**config.mk**
```make
export PLATFORM = asap7
export DESIGN_NAME = digit_scan_ctrl
export DESIGN_NICKNAME = d
export VERILOG_FILES = /design/src/rtl/digit_scan_ctrl.sv
export SDC_FILE = /design/constraint.sdc
export NUM_CORES = 1
export LEC_CHECK = 0
export ABC_AREA = 1
export ABC_CLOCK_PERIOD_IN_PS = 230
export CAP_MARGIN = 20
export CELL_PAD_IN_SITES_DETAIL_PLACEMENT = 1
export CELL_PAD_IN_SITES_GLOBAL_PLACEMENT = 2
export CORE_ASPECT_RATIO = 0.75
export CORE_MARGIN = 1.5
export CORE_UTILIZATION = 41
export CORNER = BC
export CTS_CLUSTER_DIAMETER = 25
export DETAILED_ROUTE_END_ITERATION = 8
export DONT_BUFFER_PORTS = 1
export PLACE_DENSITY_LB_ADDON = 0.3
export SYNTH_ARGS = -nofsm -noshare
export SYNTH_HDL_FRONTEND = slang
export SYNTH_SLANG_ARGS = --single-unit
```
**constraint.sdc**
```tcl
# times in ps, capacitances in fF
create_clock -name clk -period 230 [get_ports clk]
set_input_delay 11.5 -clock clk [delete_from_list [all_inputs] [get_ports clk]]
set_output_delay 11.5 -clock clk [all_outputs]
set_load 1 [all_outputs]
```
**src/rtl/digit_scan_ctrl.sv**
```systemverilog
`default_nettype none
// ============================================================================
// Module      : digit_scan_ctrl
// Description : Time-multiplexed scan controller for a multi-digit 7-segment
//               display. Steps one shared seven_seg decoder across the digit
//               positions, with anti-ghost blanking at the start of each slot,
//               optional leading-zero suppression and tear-free digit updates.
// Revision    : 1.0 - initial release
// ============================================================================
module digit_scan_ctrl #(
    parameter int CLOCK_FREQ   = 10_000,
    parameter int SCAN_HZ      = 1_000,
    parameter int NUM_DIGITS   = 4,
    parameter int BLANK_CYCLES = 2,
    parameter int LZ_BLANK     = 1
) (
    input  logic                    clk,
    input  logic                    rst,
    input  logic                    enable,
    input  logic                    load,
    input  logic [4*NUM_DIGITS-1:0] digits_in,
    output logic [3:0]              dec_digit,
    output logic [NUM_DIGITS-1:0]   dig_en,
    output logic                    frame_done
);

    // Cycles per digit slot; BLANK_CYCLES of them are dark, the rest lit.
    localparam int c_slot = CLOCK_FREQ / SCAN_HZ;
    localparam int c_cw   = (c_slot > 1) ? $clog2(c_slot) : 1;
    localparam int c_iw   = $clog2(NUM_DIGITS);

    localparam logic [c_cw-1:0] c_blank_last = c_cw'(BLANK_CYCLES - 1);
    localparam logic [c_cw-1:0] c_slot_last  = c_cw'(c_slot - 1);
    localparam logic [c_iw-1:0] c_idx_last   = c_iw'(NUM_DIGITS - 1);

    typedef enum logic [1:0] {
        ST_IDLE  = 2'd0,
        ST_BLANK = 2'd1,
        ST_SHOW  = 2'd2
    } state_t;

    state_t                  r_state;
    logic [c_iw-1:0]         r_idx;
    logic [c_cw-1:0]         r_cnt;
    logic [4*NUM_DIGITS-1:0] r_shadow;
    logic [4*NUM_DIGITS-1:0] r_active;

    logic [3:0]              w_act_nib [NUM_DIGITS];
    logic [NUM_DIGITS-1:0]   w_supp;
    logic [c_cw-1:0]         w_cnt_inc;
    logic [c_iw-1:0]         w_idx_inc;
    logic [NUM_DIGITS-1:0]   w_onehot;
    logic                    w_idx_last;

    // Per-digit nibble view of the frame-stable copy and its zero-suppression flag.
    // Digit 0 is always shown so an all-zero value still displays a single 0.
    generate
        for (genvar k = 0; k < NUM_DIGITS; k++) begin : g_digit
            assign w_act_nib[k] = r_active[4*k +: 4];
            if (k == 0) begin : g_lsd
                assign w_supp[k] = 1'b0;
            end else begin : g_upper
                assign w_supp[k] = (LZ_BLANK != 0) &&
                                   (r_active[4*NUM_DIGITS-1:4*k] == '0);
            end
        end
    endgenerate

    assign w_cnt_inc  = r_cnt + 1'b1;
    assign w_idx_inc  = r_idx + 1'b1;
    assign w_onehot   = {{(NUM_DIGITS-1){1'b0}}, 1'b1} << r_idx;
    assign w_idx_last = (r_idx == c_idx_last);

    // Scan FSM: every output is registered and set on the edge entering the
    // cycle it describes; r_cnt runs 0..SLOT-1 across BLANK and SHOW of a slot.
    always_ff @(posedge clk) begin
        if (rst) begin
            r_state    <= ST_IDLE;
            r_idx      <= '0;
            r_cnt      <= '0;
            r_shadow   <= '0;
            r_active   <= '0;
            dec_digit  <= 4'd0;
            dig_en     <= '0;
            frame_done <= 1'b0;
        end else begin
            // Shadow capture is independent of scan state; a load on a
            // frame-start edge is only seen by the next frame.
            if (load) begin
                r_shadow <= digits_in;
            end
            frame_done <= 1'b0;

            case (r_state)
                ST_IDLE: begin
                    dig_en <= '0;
                    r_idx  <= '0;
                    r_cnt  <= '0;
                    if (enable) begin
                        r_state   <= ST_BLANK;
                        r_active  <= r_shadow;
                        dec_digit <= r_shadow[3:0];
                    end
                end

                ST_BLANK: begin
                    dig_en <= '0;
                    if (!enable) begin
                        r_state <= ST_IDLE;
                        r_idx   <= '0;
                        r_cnt   <= '0;
                    end else begin
                        r_cnt <= w_cnt_inc;
                        if (r_cnt == c_blank_last) begin
                            r_state    <= ST_SHOW;
                            dig_en     <= w_supp[r_idx] ? '0 : w_onehot;
                            frame_done <= (w_cnt_inc == c_slot_last) && w_idx_last;
                        end
                    end
                end

                ST_SHOW: begin
                    if (!enable) begin
                        r_state <= ST_IDLE;
                        r_idx   <= '0;
                        r_cnt   <= '0;
                        dig_en  <= '0;
                    end else if (r_cnt == c_slot_last) begin
                        // Slot over: go dark and present the next digit to the
                        // decoder so it settles during the blank window.
                        r_state <= ST_BLANK;
                        r_cnt   <= '0;
                        dig_en  <= '0;
                        if (w_idx_last) begin
                            r_idx     <= '0;
                            r_active  <= r_shadow;
                            dec_digit <= r_shadow[3:0];
                        end else begin
                            r_idx     <= w_idx_inc;
                            dec_digit <= w_act_nib[w_idx_inc];
                        end
                    end else begin
                        r_cnt      <= w_cnt_inc;
                        frame_done <= (w_cnt_inc == c_slot_last) && w_idx_last;
                    end
                end

                default: begin
                    r_state <= ST_IDLE;
                    r_idx   <= '0;
                    r_cnt   <= '0;
                    dig_en  <= '0;
                end
            endcase
        end
    end

endmodule
`default_nettype wire

```
Word level (Yosys, flattened, before mapping)
Index checks and enable logic that the tools add are counted.
- register bits after elaboration: 49
- bits of input ports: 20
- word-level logic and storage cells: 78
- add/subtract/negate cells: 2
- magnitude comparators: 2
- equality and inequality tests: 13
- shift operators: 1
- muxes and demuxes: 41
- bitwise operators: 1
- reductions and logical operators: 10
- operator list (cell ; number):
    $mux 16 ; 4
    $mux 4 ; 14
    $pmux 16 s2 ; 1
    $pmux 4 s2 ; 3
    $mux 2 ; 9
    $logic_not 12->1 ; 1
    $ne 2x2->1 const B ; 5
    $bmux 4 s2 ; 1
    $eq 4x4->1 const B ; 2
    $logic_not 8->1 ; 1
    $ne 3x3->1 const B ; 2
    $pmux 2 s3 ; 1
    $mux 1 ; 5
    $reduce_and 5->1 ; 1
    $add 4x1->4 const B ; 1
    $eq 2x2->1 const B ; 2
    $eq 4x1->1 const B ; 1
    $logic_not 4->1 ; 1
    $pmux 2 s2 ; 1
    $reduce_and 4->1 ; 1
    $shl 1x2->4 const A ; 1
    $ge 3x3->1 const B ; 1
    $lt 2x3->1 const B ; 1
    $not 2->3 ; 1
    9 further kinds ; 9

Longest topological paths before layout
Gate-level depths: netlist of the first run.
- word-level depth: 9
- gate-level depth with buffers: 8
- mapped depth without buffers: 7

Worst setup path after synthesis of the first run
OpenSTA, ideal clock, no wires.
- path type: reg-to-reg
- start: register r_cnt[0]
- end: register r_active[5]
- setup time: 15.3 ps
- data arrival time: 153.5 ps
- slack: 61.2 ps
- cell stages (with the launch flop): 8
- period minus slack after synthesis: 168.8 ps
- cell sequence: DFFHQNx1 > NOR2x2 > NAND2x2 > AOI21x1 > NAND2x2 > BUFx6f > OAI21x1 > NOR2x2
- word-level cells in the longest chain between the ends: 3
- RTL lines (item ; line ; source):
    start: declaration ; 44 ; logic [c_cw-1:0] r_cnt;
    start signal: assignment ; 113 ; r_cnt <= w_cnt_inc;
    start signal: assignment ; 143 ; r_cnt <= w_cnt_inc;
    $eq 4x4->1 ; 128 ; end else if (r_cnt == c_slot_last) begin
    $ne 2x2->1 (no line) ; - ;
    $reduce_and 5->1 (no line) ; - ;
    end signal: assignment ; 101 ; r_active <= r_shadow;
    end signal: assignment ; 136 ; r_active <= r_shadow;
    end: declaration ; 46 ; logic [4*NUM_DIGITS-1:0] r_active;
Every way passes these cells.
A chain may end at the register's enable or synchronous reset.

Final worst setup path of the first run
- start: register r_idx[1]
- end: register r_active[11]
- word-level cells in the longest chain between the ends: 3
- RTL lines (item ; line ; source):
    start: declaration ; 43 ; logic [c_iw-1:0] r_idx;
    start signal: assignment ; 139 ; r_idx <= w_idx_inc;
    $eq 2x2->1 ; 72 ; assign w_idx_last = (r_idx == c_idx_last);
    $ne 2x2->1 (no line) ; - ;
    $reduce_and 5->1 (no line) ; - ;
Every way passes these cells.

==> impl_results.md, run 1 <==
- M3 routed WL: 293 um
- M4 wire length: 36 um
- Die area: 151 um2
- Post-DP Area: 35.8 um2
- Placed wire-length estimate: 449 um
- Die height: 11.0 um
- TritonCTS Buffers: 5
- Clock root buffer master: BUFx4
- Tot Pwr: 0.631 mW
- Final Cycle Share: 83.5%
- Ports: 29
- Clock slew seen by the registers of the worst setup and hold paths: 18 ps
- # rows: 29
- Final Hold Viols: 0
- Via/cell ratio: 5.84
- Share of layout cells above drive strength 1: 48.5%
- Crit path kind: flop to flop
- Worst path bufs/invs: 2
- Crit path cell chain: INVx8, NAND2x2, NAND2x2, NAND2x2, BUFx3, OAI21x1, NOR2x2
- Max Buffers Root-to-Sink: 2
- Post-Route WL: 646 um
- Vias in the first global route: 2,294
- CP Capture Type: flop
- Lkg Pwr: 25.4 nW
- Detailed router's first-iteration violation count: 28
- RSZ-0062 raised after global routing: false
- Most used cell, CP: NAND2x2
- Pwr per Cell Area: 15,200 nW/um2
- Synth cell types: 28
- Slowest CP cell: DFFHQNx1
- Core Region: 83.7 um2
- Synth Cell Area: 35.3 um2
- CP peak stage delay: 67 ps
- Critical path's top delay family: flip-flops
- Normalized max-slew margin: 73.9%
- Critical Path AT: 227 ps
- Detail-routed net length per standard cell: 1.66 um
- Worst skew pair latency: 43 ps
- Final Cell Area: 41.5 um2
- Number of synthesized register bits: 45
- GRT Resource Usage Total: 5.38%
- CP Max Fanout: 9
- Hold crit path type: primary input to flop
- Max Fclk: 5200 MHz
- Slew @ Worst Pin: 83.7 ps
- # port buffers: 0
- Sequential area share after synthesis: 37.2%
- Syn-to-layout area delta: 17.5%
- Syn Area/Cell: 0.132 um2
- Slew Viols, Final: 0
- Crit path time final: 192 ps
- YS warnings: 1
- Pin count of the biggest net entering global routing: 25
- Via count: 2,279
- TritonCTS clock tree: done
- Detail Route Antenna Nets: 0
- Overflow after GRT: 0
- VDD IR max: 4.37 mV
- WP data required: 265 ps
- Most frequent cells in the layout: 67 x BUFx2, 45 x DFFHQNx1, 37 x INVx1
- First-pass GRT wire length: 1080 um
- CP Launch Type: flop
- M2 wire length: 296 um
- Synth Net Count: 288
- Initial Util: 42.2%
- Nets: 352
- First-pass iteration count of the detailed router: 4
- Cell count after synthesis: 268
- DRC Markers: 0
- Final setup viols: 0
- Setup TNS: 0 ps
- Number of setup buffers added after CTS: 0
- Worst hold slack: 1.59 ps
- Antenna Cells: 0
- H-tree Lvls: 2
- Routability cong.: 0.527
- Status: complete, no violations
- Clock Skews: 2.93 ps
- Die width: 13.7 um
- Commonest non-fill, non-tap cell in the layout: BUFx2
- # clock sinks: 45
- Max_cap viols: 0
## cells in the mapped netlist, drive strengths merged
cell type / count / area [um2]
AO221: 1 / 0.146
AO21: 1 / 0.0875
OAI21: 19 / 2.22
OR2: 4 / 0.350
INV: 41 / 1.98
BUF: 15 / 1.76
OA21: 34 / 3.47
OR4: 3 / 0.306
AOI21: 15 / 1.75
NAND3: 1 / 0.160
NOR2: 31 / 3.53
NOR3: 6 / 0.962
XOR2: 2 / 0.321
AND3: 2 / 0.175
NAND2: 24 / 2.33
AND2: 20 / 2.22
DFFHQN: 45 / 13.1
AND4: 3 / 0.306
OR5: 1 / 0.117
## routing by layer
metal  share of wire, %  vias up  global-route usage (%)
M7                    0        -                       0
M1                    -      970                       -
M6                    0        0                       0
M4                  5.6       17                    1.91
M2                   46     1217                    12.5
M5                  3.1        0                    1.43
M3                   45       75                    10.3
## stage by stage
step / setup slack [ps] / instances / util [%]
after floorplan: 61.2 / 268 / -
after global placement: 38.7 / 316 / 42.8
after detailed placement: 35.7 / 316 / 42.8
after CTS: 38.6 / 390 / 49.6
after global routing: 33.4 / 390 / 49.6
final: 37.9 / 390 / 49.6
## power by group
group	switching, mW	total (mW)	internal [mW]
Sequential	0.00999	0.321	0.311
Clock	0.0973	0.181	0.0841
Combinational	0.0600	0.129	0.0690
Total	0.167	0.631	0.464
## sequential cells by signal, indices dropped and copies added (netlist names)
name        flops
r_idx           2
r_shadow       16
dec_digit       4
r_cnt           4
r_active       12
frame_done      1
r_state         2
dig_en          4
## final timing paths
path,start,to,slack (ps),cells after the start
setup / recovery,r_idx[1],r_active[11],38,7
hold / removal,rst,r_idx[1],2,3
setup reg to reg,r_idx[1],r_active[11],38,7
hold reg to reg,r_shadow[9],r_active[9],47,3
## what timing repair did
| item | in CTS | in global routing |
|---|---|---|
| hold buffers | 67 | 0 |
| hold endpoints to repair | 33 | 0 |
| resized for setup | 0 | 0 |
## cell type report
| cell class | count | area (um2) |
|---|---|---|
| clock inverters | 1 | 0.0729 |
| well taps | 58 | 1.69 |
| multi-input cells | 167 | 18.4 |
| inverters | 41 | 1.98 |
| repair buffers | 72 | 5.44 |
| fillers | 590 | 42.2 |
| clock buffers | 6 | 0.744 |
| flip-flops and latches | 45 | 13.1 |
## worst reg2reg max path: cells and delay by family, from the launching register on
family,cells,stage delay (ps)
DFF,1,67
and+or+nand+nor,4,65
buffers and inverters,2,41
AOI/OAI and AO/OA,1,13
## logic make-up (layout without fill, tap and decap cells)
| family | count (synthesis) | in the layout | share of synthesized area [%] |
|---|---|---|---|
| AND/OR/NAND/NOR | 95 | 95 | 29.6 |
| AO/OA/AOI/OAI | 70 | 70 | 21.7 |
| buffers and inverters | 56 | 120 | 10.6 |
| flip-flops | 45 | 45 | 37.2 |
| XOR/XNOR | 2 | 2 | 0.908 |
No activity file was read; power rests on OpenSTA's default activity.
==> run 2, diff against run 1 <==
--- a/config.mk
+++ b/config.mk
@@ -5,8 +5,8 @@
 export SDC_FILE = /design/constraint.sdc
 export NUM_CORES = 1
 export LEC_CHECK = 0
-export ABC_AREA = 1
-export ABC_CLOCK_PERIOD_IN_PS = 230
+export ABC_AREA = 0
+export ABC_CLOCK_PERIOD_IN_PS = 180
 export CAP_MARGIN = 20
 export CELL_PAD_IN_SITES_DETAIL_PLACEMENT = 1
 export CELL_PAD_IN_SITES_GLOBAL_PLACEMENT = 2
==> constraint.sdc (replaced) <==
# times in ps, capacitances in fF
create_clock -name clk -period 180 [get_ports clk]
set_input_delay 9 -clock clk [delete_from_list [all_inputs] [get_ports clk]]
set_output_delay 9 -clock clk [all_outputs]
set_load 1 [all_outputs]
==> impl_results.md, run 2 <==
- Routability cong.: 0.566
- Sequential area share after synthesis: 41.8%
- Pwr per Cell Area: 19,100 nW/um2
- Vias in the first global route: 2,271
- Max_cap viols: 0
- Post-synth ARST share: 0%
- Detailed router's first-iteration violation count: 47
- Clock slew seen by the registers of the worst setup and hold paths: 34 ps
- Slowest CP cell: DFFHQNx2
- PnR worst setup slack: 9.93 ps
- Hold path depth: 4
- DRC Markers: 0
- Setup WS pre-CTS: 7.37 ps
- Syn Area/Cell: 0.137 um2
- Largest regs: r_shadow (16), r_active (12)
- TritonCTS Buffers: 5
- First-pass iteration count of the detailed router: 3
- Status: complete, no violations
- Hold crit path type: primary input to flop
- M3 routed WL: 316 um
- First-pass GRT wire length: 1040 um
- Utilization after layout: 50.3%
- VDD IR max: 5.77 mV
- Synth top cells by count: 45 x DFFHQNx1, 28 x NAND2x1, 24 x INVx1
- Max reg flops: 16
- Post-Route WL: 640 um
- Die width: 13.1 um
- FF-to-FF setup slack: 10 ps
- Number of setup buffers added after CTS: 0
- Max Fclk: 5880 MHz
- Syn-to-layout area delta: 17.4%
- Normalized max-slew margin: 71.6%
- Die height: 10.6 um
- H-tree Lvls: 2
- Via/cell ratio: 6.72
- Detail Route Antenna Nets: 0
- Max Buffers Root-to-Sink: 2
- Crit path kind: flop to flop
- Final Hold Viols: 0
- Clock Skews: 5.13 ps
- Antenna Cells: 0
- Most common cell in the synthesized netlist: DFFHQNx1
- Cell taking the most area after synthesis: DFFHQNx1
- CP Launch Type: flop
- Ports: 29
- Fillers: 487
- # rows: 27
- Synth Net Count: 249
- Number of synthesized register bits: 45
- Synth Cell Area: 31.4 um2
- Top reg by flops: r_shadow
- Crit path time final: 170 ps
- RSZ-0062 raised after global routing: false
- Worst skew pair latency: 42 ps
- CP Capture Type: flop
- Synth cell types: 30
- Critical Path AT: 206 ps
- Pin count of the biggest net entering global routing: 25
- Nets: 302
- GRT Resource Usage Total: 5.77%
- Most frequent cells in the layout: 59 x BUFx2, 44 x DFFHQNx1, 28 x NAND2x1
- Via count: 2,266
- Commonest non-fill, non-tap cell in the layout: BUFx2
- Worst Reg-to-Reg Cells: 3
- Core Region: 73.2 um2
- Initial Util: 42.9%
- Die area: 139 um2
- Detail-routed net length per standard cell: 1.90 um
- M2 wire length: 273 um
- Share of layout cells above drive strength 1: 41.0%
- Worst hold slack: 0.787 ps
- # port buffers: 0
- Post-synth top flop: DFFHQNx1
- Hold_sp: enable
- TritonCTS clock tree: done
- Setup TNS: 0 ps
- Cell count after synthesis: 229
- Final Cycle Share: 94.5%
- Slew Viols, Final: 0
- Clock root buffer master: BUFx2
- Tot Pwr: 0.704 mW
- Placed wire-length estimate: 450 um
- Crit path cell chain: OR3x2, NAND3x2, AOI211x1
- Slew @ Worst Pin: 91.0 ps
- Lkg Pwr: 21.7 nW
- Overflow after GRT: 0
- Reg2reg start: r_state[1]
- Final setup viols: 0
- Worst setup path startpoint: r_state[1]
- CP Max Fanout: 12
- Top cell type's share of synthesized area: 41.8%
- M4 wire length: 33 um
- Top cells by area, synth: DFFHQNx1 42%, OA211x2 8.2%, NAND2x1 7.8%
- CP peak stage delay: 58 ps
- YS warnings: 1
- WP data required: 216 ps
- # clock sinks: 45
==> run 2: cell count changes in the layout (fill, tap and decap cells not counted), moves of 10 or more <==
cell	delta
NOR2x1	-11
AND4x1	+11
AOI211x1	+13
OA21x2	-30
INVx1	-13
AOI21x1	-13
OAI21x1	-15
OA211x2	+22
OR3x1	+10
NOR2x2	-12
==> run 2: report_power, final <==
group | leakage [nW] | switching (mW) | total, mW | internal, mW
Sequential | 7.34 | 0.0169 | 0.413 | 0.396
Clock | 0.391 | 0.132 | 0.185 | 0.0534
Combinational | 14.0 | 0.0472 | 0.106 | 0.0587
==> run 2: path summary, 6_finish.rpt <==
check                       to
hold / removal    dec_digit[0]
setup / recovery  r_active[15]
setup reg to reg  r_active[15]
hold reg to reg   r_active[11]
==> run 2: metrics by stage <==
step / instance area (um2) / instances
2_1_floorplan: 31.4 / 229
3_3_place_gp: 32.4 / 276
3_5_place_dp: 32.4 / 276
4_1_cts: 36.8 / 336
5_1_grt: 36.9 / 337
6_report: 36.9 / 337
==> run 2: area by class of cell <==
cell class	instances	area (um2)	share of cell area [%]
clock buffers	6	0.437	1.19
clock inverters	2	0.175	0.475
inverters	24	1.05	2.85
multi-input cells	142	15.5	42.2
flip-flops and latches	45	13.1	35.6
well taps	54	1.57	4.27
repair buffers	64	4.94	13.4
==> run 2: routing by layer <==
layer | vias to the layer above | global-route usage (%) | share of wire [%]
M1 | 918 | - | -
M7 | - | 0 | 0
M3 | 87 | 11.7 | 49
M2 | 1243 | 13.2 | 43
M6 | 0 | 0 | 0
M4 | 18 | 1.41 | 5.2
M5 | 0 | 1.49 | 2.7
==> run 2: logic make-up (layout without fill, tap and decap cells) <==
kind of cell / count (synthesis) / count (layout) / synth area share (%)
AND/OR/NAND/NOR: 85 / 85 / 25.9
buffers and inverters: 42 / 96 / 8.69
XOR/XNOR: 2 / 2 / 1.02
flip-flops: 45 / 45 / 41.8
AO/OA/AOI/OAI: 55 / 55 / 22.6
==> run 2: worst max-delay path, delay by kind of cell, from the launching register on <==
family          cells  cell delay [ps]
compound gates      1               23
simple gates        2               80
flops               1               58
==> run 2: timing repair <==
action                                  in CTS  in global routing
hold buffers                                52                  1
endpoints found under the setup margin       0                  4
gates resized for setup                      0                  1
hold endpoints to repair                    44                  1
==> run 3, diff against run 2 <==
--- a/config.mk
+++ b/config.mk
@@ -6,13 +6,13 @@
 export NUM_CORES = 1
 export LEC_CHECK = 0
 export ABC_AREA = 0
-export ABC_CLOCK_PERIOD_IN_PS = 180
+export ABC_CLOCK_PERIOD_IN_PS = 140
 export CAP_MARGIN = 20
 export CELL_PAD_IN_SITES_DETAIL_PLACEMENT = 1
 export CELL_PAD_IN_SITES_GLOBAL_PLACEMENT = 2
-export CORE_ASPECT_RATIO = 0.75
+export CORE_ASPECT_RATIO = 0.9
 export CORE_MARGIN = 1.5
-export CORE_UTILIZATION = 41
+export CORE_UTILIZATION = 37
 export CORNER = BC
 export CTS_CLUSTER_DIAMETER = 25
 export DETAILED_ROUTE_END_ITERATION = 8
==> constraint.sdc (replaced) <==
# times in ps, capacitances in fF
create_clock -name clk -period 140 [get_ports clk]
set_input_delay 7 -clock clk [delete_from_list [all_inputs] [get_ports clk]]
set_output_delay 7 -clock clk [all_outputs]
set_load 1 [all_outputs]
==> impl_results.md, run 3 (synthesis results as in run 2) <==
- TritonCTS Buffers: 5
- Die width: 12.7 um
- Largest regs: r_shadow (16), r_active (12)
- First-pass GRT wire length: 1140 um
- Detail-routed net length per standard cell: 1.78 um
- PnR worst setup slack: -15.2 ps
- Die height: 11.7 um
- Max reg flops: 16
- Critical Path AT: 187 ps
- Core Region: 80.9 um2
- Worst reg2reg path endpoint: dig_en[1]
- Post-Route WL: 686 um
- FF-to-FF setup slack: -15 ps
- Detail Route Antenna Nets: 0
- Via/cell ratio: 6.25
- TritonCTS clock tree: done
- Grt M3 use: 11.4%
- Vias in the first global route: 2,431
- VDD IR max: 6.07 mV
- H-tree Lvls: 2
- Most frequent cells in the layout: 69 x BUFx2, 44 x DFFHQNx1, 28 x NAND2x1
- Clock slew seen by the registers of the worst setup and hold paths: 29 ps
- Lkg Pwr: 28.0 nW
- Initial Util: 38.8%
- Via count: 2,406
- # rows: 31
- Placed wire-length estimate: 451 um
- Status: finished with violations
- Normalized max-slew margin: 84.2%
- Overflow after GRT: 0
- Hold crit path type: primary input to flop
- WP data required: 172 ps
- Ports: 29
- First-pass iteration count of the detailed router: 4
- Setup WS pre-CTS: -21.2 ps
- GRT Resource Usage Total: 5.82%
- CP Capture Type: flop
- Pwr per Cell Area: 22,800 nW/um2
- Worst skew pair latency: 41 ps
- Clock Skews: 4.53 ps
- Max Fclk: 6440 MHz
- Hold buffer count at CTS: 64
- CP Max Fanout: 6
- Pin count of the biggest net entering global routing: 33
- Final setup viols: 26
- Setup TNS: -292 ps
- Reg2reg start: r_cnt[3]
- Top Usage Layer GRT: M2
- Syn-to-layout area delta: 32.7%
- Max Buffers Root-to-Sink: 2
- M3 routed WL: 319 um
- Routability cong.: 0.523
- Failing checks: hold timing, setup timing
- Commonest non-fill, non-tap cell in the layout: BUFx2
- Crit path time final: 155 ps
- Detailed router's first-iteration violation count: 30
- Final Cell Area: 41.7 um2
- RSZ-0062 raised after global routing: true
- Crit path kind: flop to flop
- Crit path to: dig_en[1]
- M2 wire length: 298 um
- Worst setup path startpoint: r_cnt[3]
- Slew @ Worst Pin: 50.6 ps
- Post-DP Area: 35.1 um2
- Clock root buffer master: BUFx2
- Antenna Cells: 0
- Worst hold slack: -40.1 ps
- # port buffers: 0
- Slew Viols, Final: 0
- M4 wire length: 47 um
- DRC Markers: 0
- # clock sinks: 45
- Max_cap viols: 0
- GR M2 Demand/Resource: 13.2%
- Die area: 149 um2
- CP Launch Type: flop
- GR Layer Usage M4: 2.21%
- Worst Reg-to-Reg Cells: 5
- Final Cycle Share: 111%
- Share of layout cells above drive strength 1: 51.4%
- Top reg by flops: r_shadow
- Nets: 343
- Final Hold Viols: 16
==> run 3: changes by cell type in the layout (fill, tap and decap cells not counted), sizes merged <==
cell / before / now
BUF: 70 / 111
INV: 26 / 25
==> run 3: stage by stage <==
stage                     hold slack, ps  std cells  util, %  total power, mW
final                              -40.1        385     51.5            0.950
after floorplan                     17.7        229        -            0.641
after detailed placement            5.40        306     43.3            0.665
after global routing               -44.8        385     51.5            0.978
after global placement              4.39        306     43.3            0.665
after CTS                          -41.1        382     50.9            0.952
==> run 3: power breakdown <==
| group | switching (mW) | internal, mW |
|---|---|---|
| Combinational | 0.0638 | 0.0976 |
| Sequential | 0.0200 | 0.510 |
| Clock | 0.157 | 0.101 |
==> run 3: repair_timing <==
action                                 CTS  global route
resized for setup                       17             5
pin swaps                                9             5
endpoints found under the hold margin   44            16
setup buffers                            2             3
cloned                                   3             0
setup endpoints to repair               26            28
==> run 3: per-layer routing <==
layer / part of all wire [%] / vias to the layer above
M5: 2.9 / 0
M3: 47 / 74
M1: - / 999
M6: 0 / 0
M2: 43 / 1313
M4: 6.9 / 20
M7: 0 / -
==> run 3: worst max-delay path, stage by stage, from the launching register on <==
cell and delay (ps):
DFFHQNx1 48, BUFx3 18, INVx2 5, OR3x2 30
OR5x1 36, OAI21x1 9
==> run 3: worst min path at each step <==
stage	from	to	slack, ps	cells past startpoint
3_3_place_gp	rst	dig_en[2]	4	1
2_1_floorplan	digits_in[0]	r_shadow[0]	18	1
6_report	rst	dig_en[2]	-40	1
3_5_place_dp	rst	dig_en[2]	5	1
5_1_grt	rst	dig_en[2]	-45	1
4_1_cts	rst	dig_en[2]	-41	1
==> run 3: final cells by class <==
type                    count  area [um2]
well taps                  62        1.81
repair buffers            105        9.19
inverters                  24        1.14
clock inverters             1      0.0729
clock buffers               6       0.598
fillers                   568        39.2
multi-input cells         142        15.7
flip-flops and latches     45        13.1
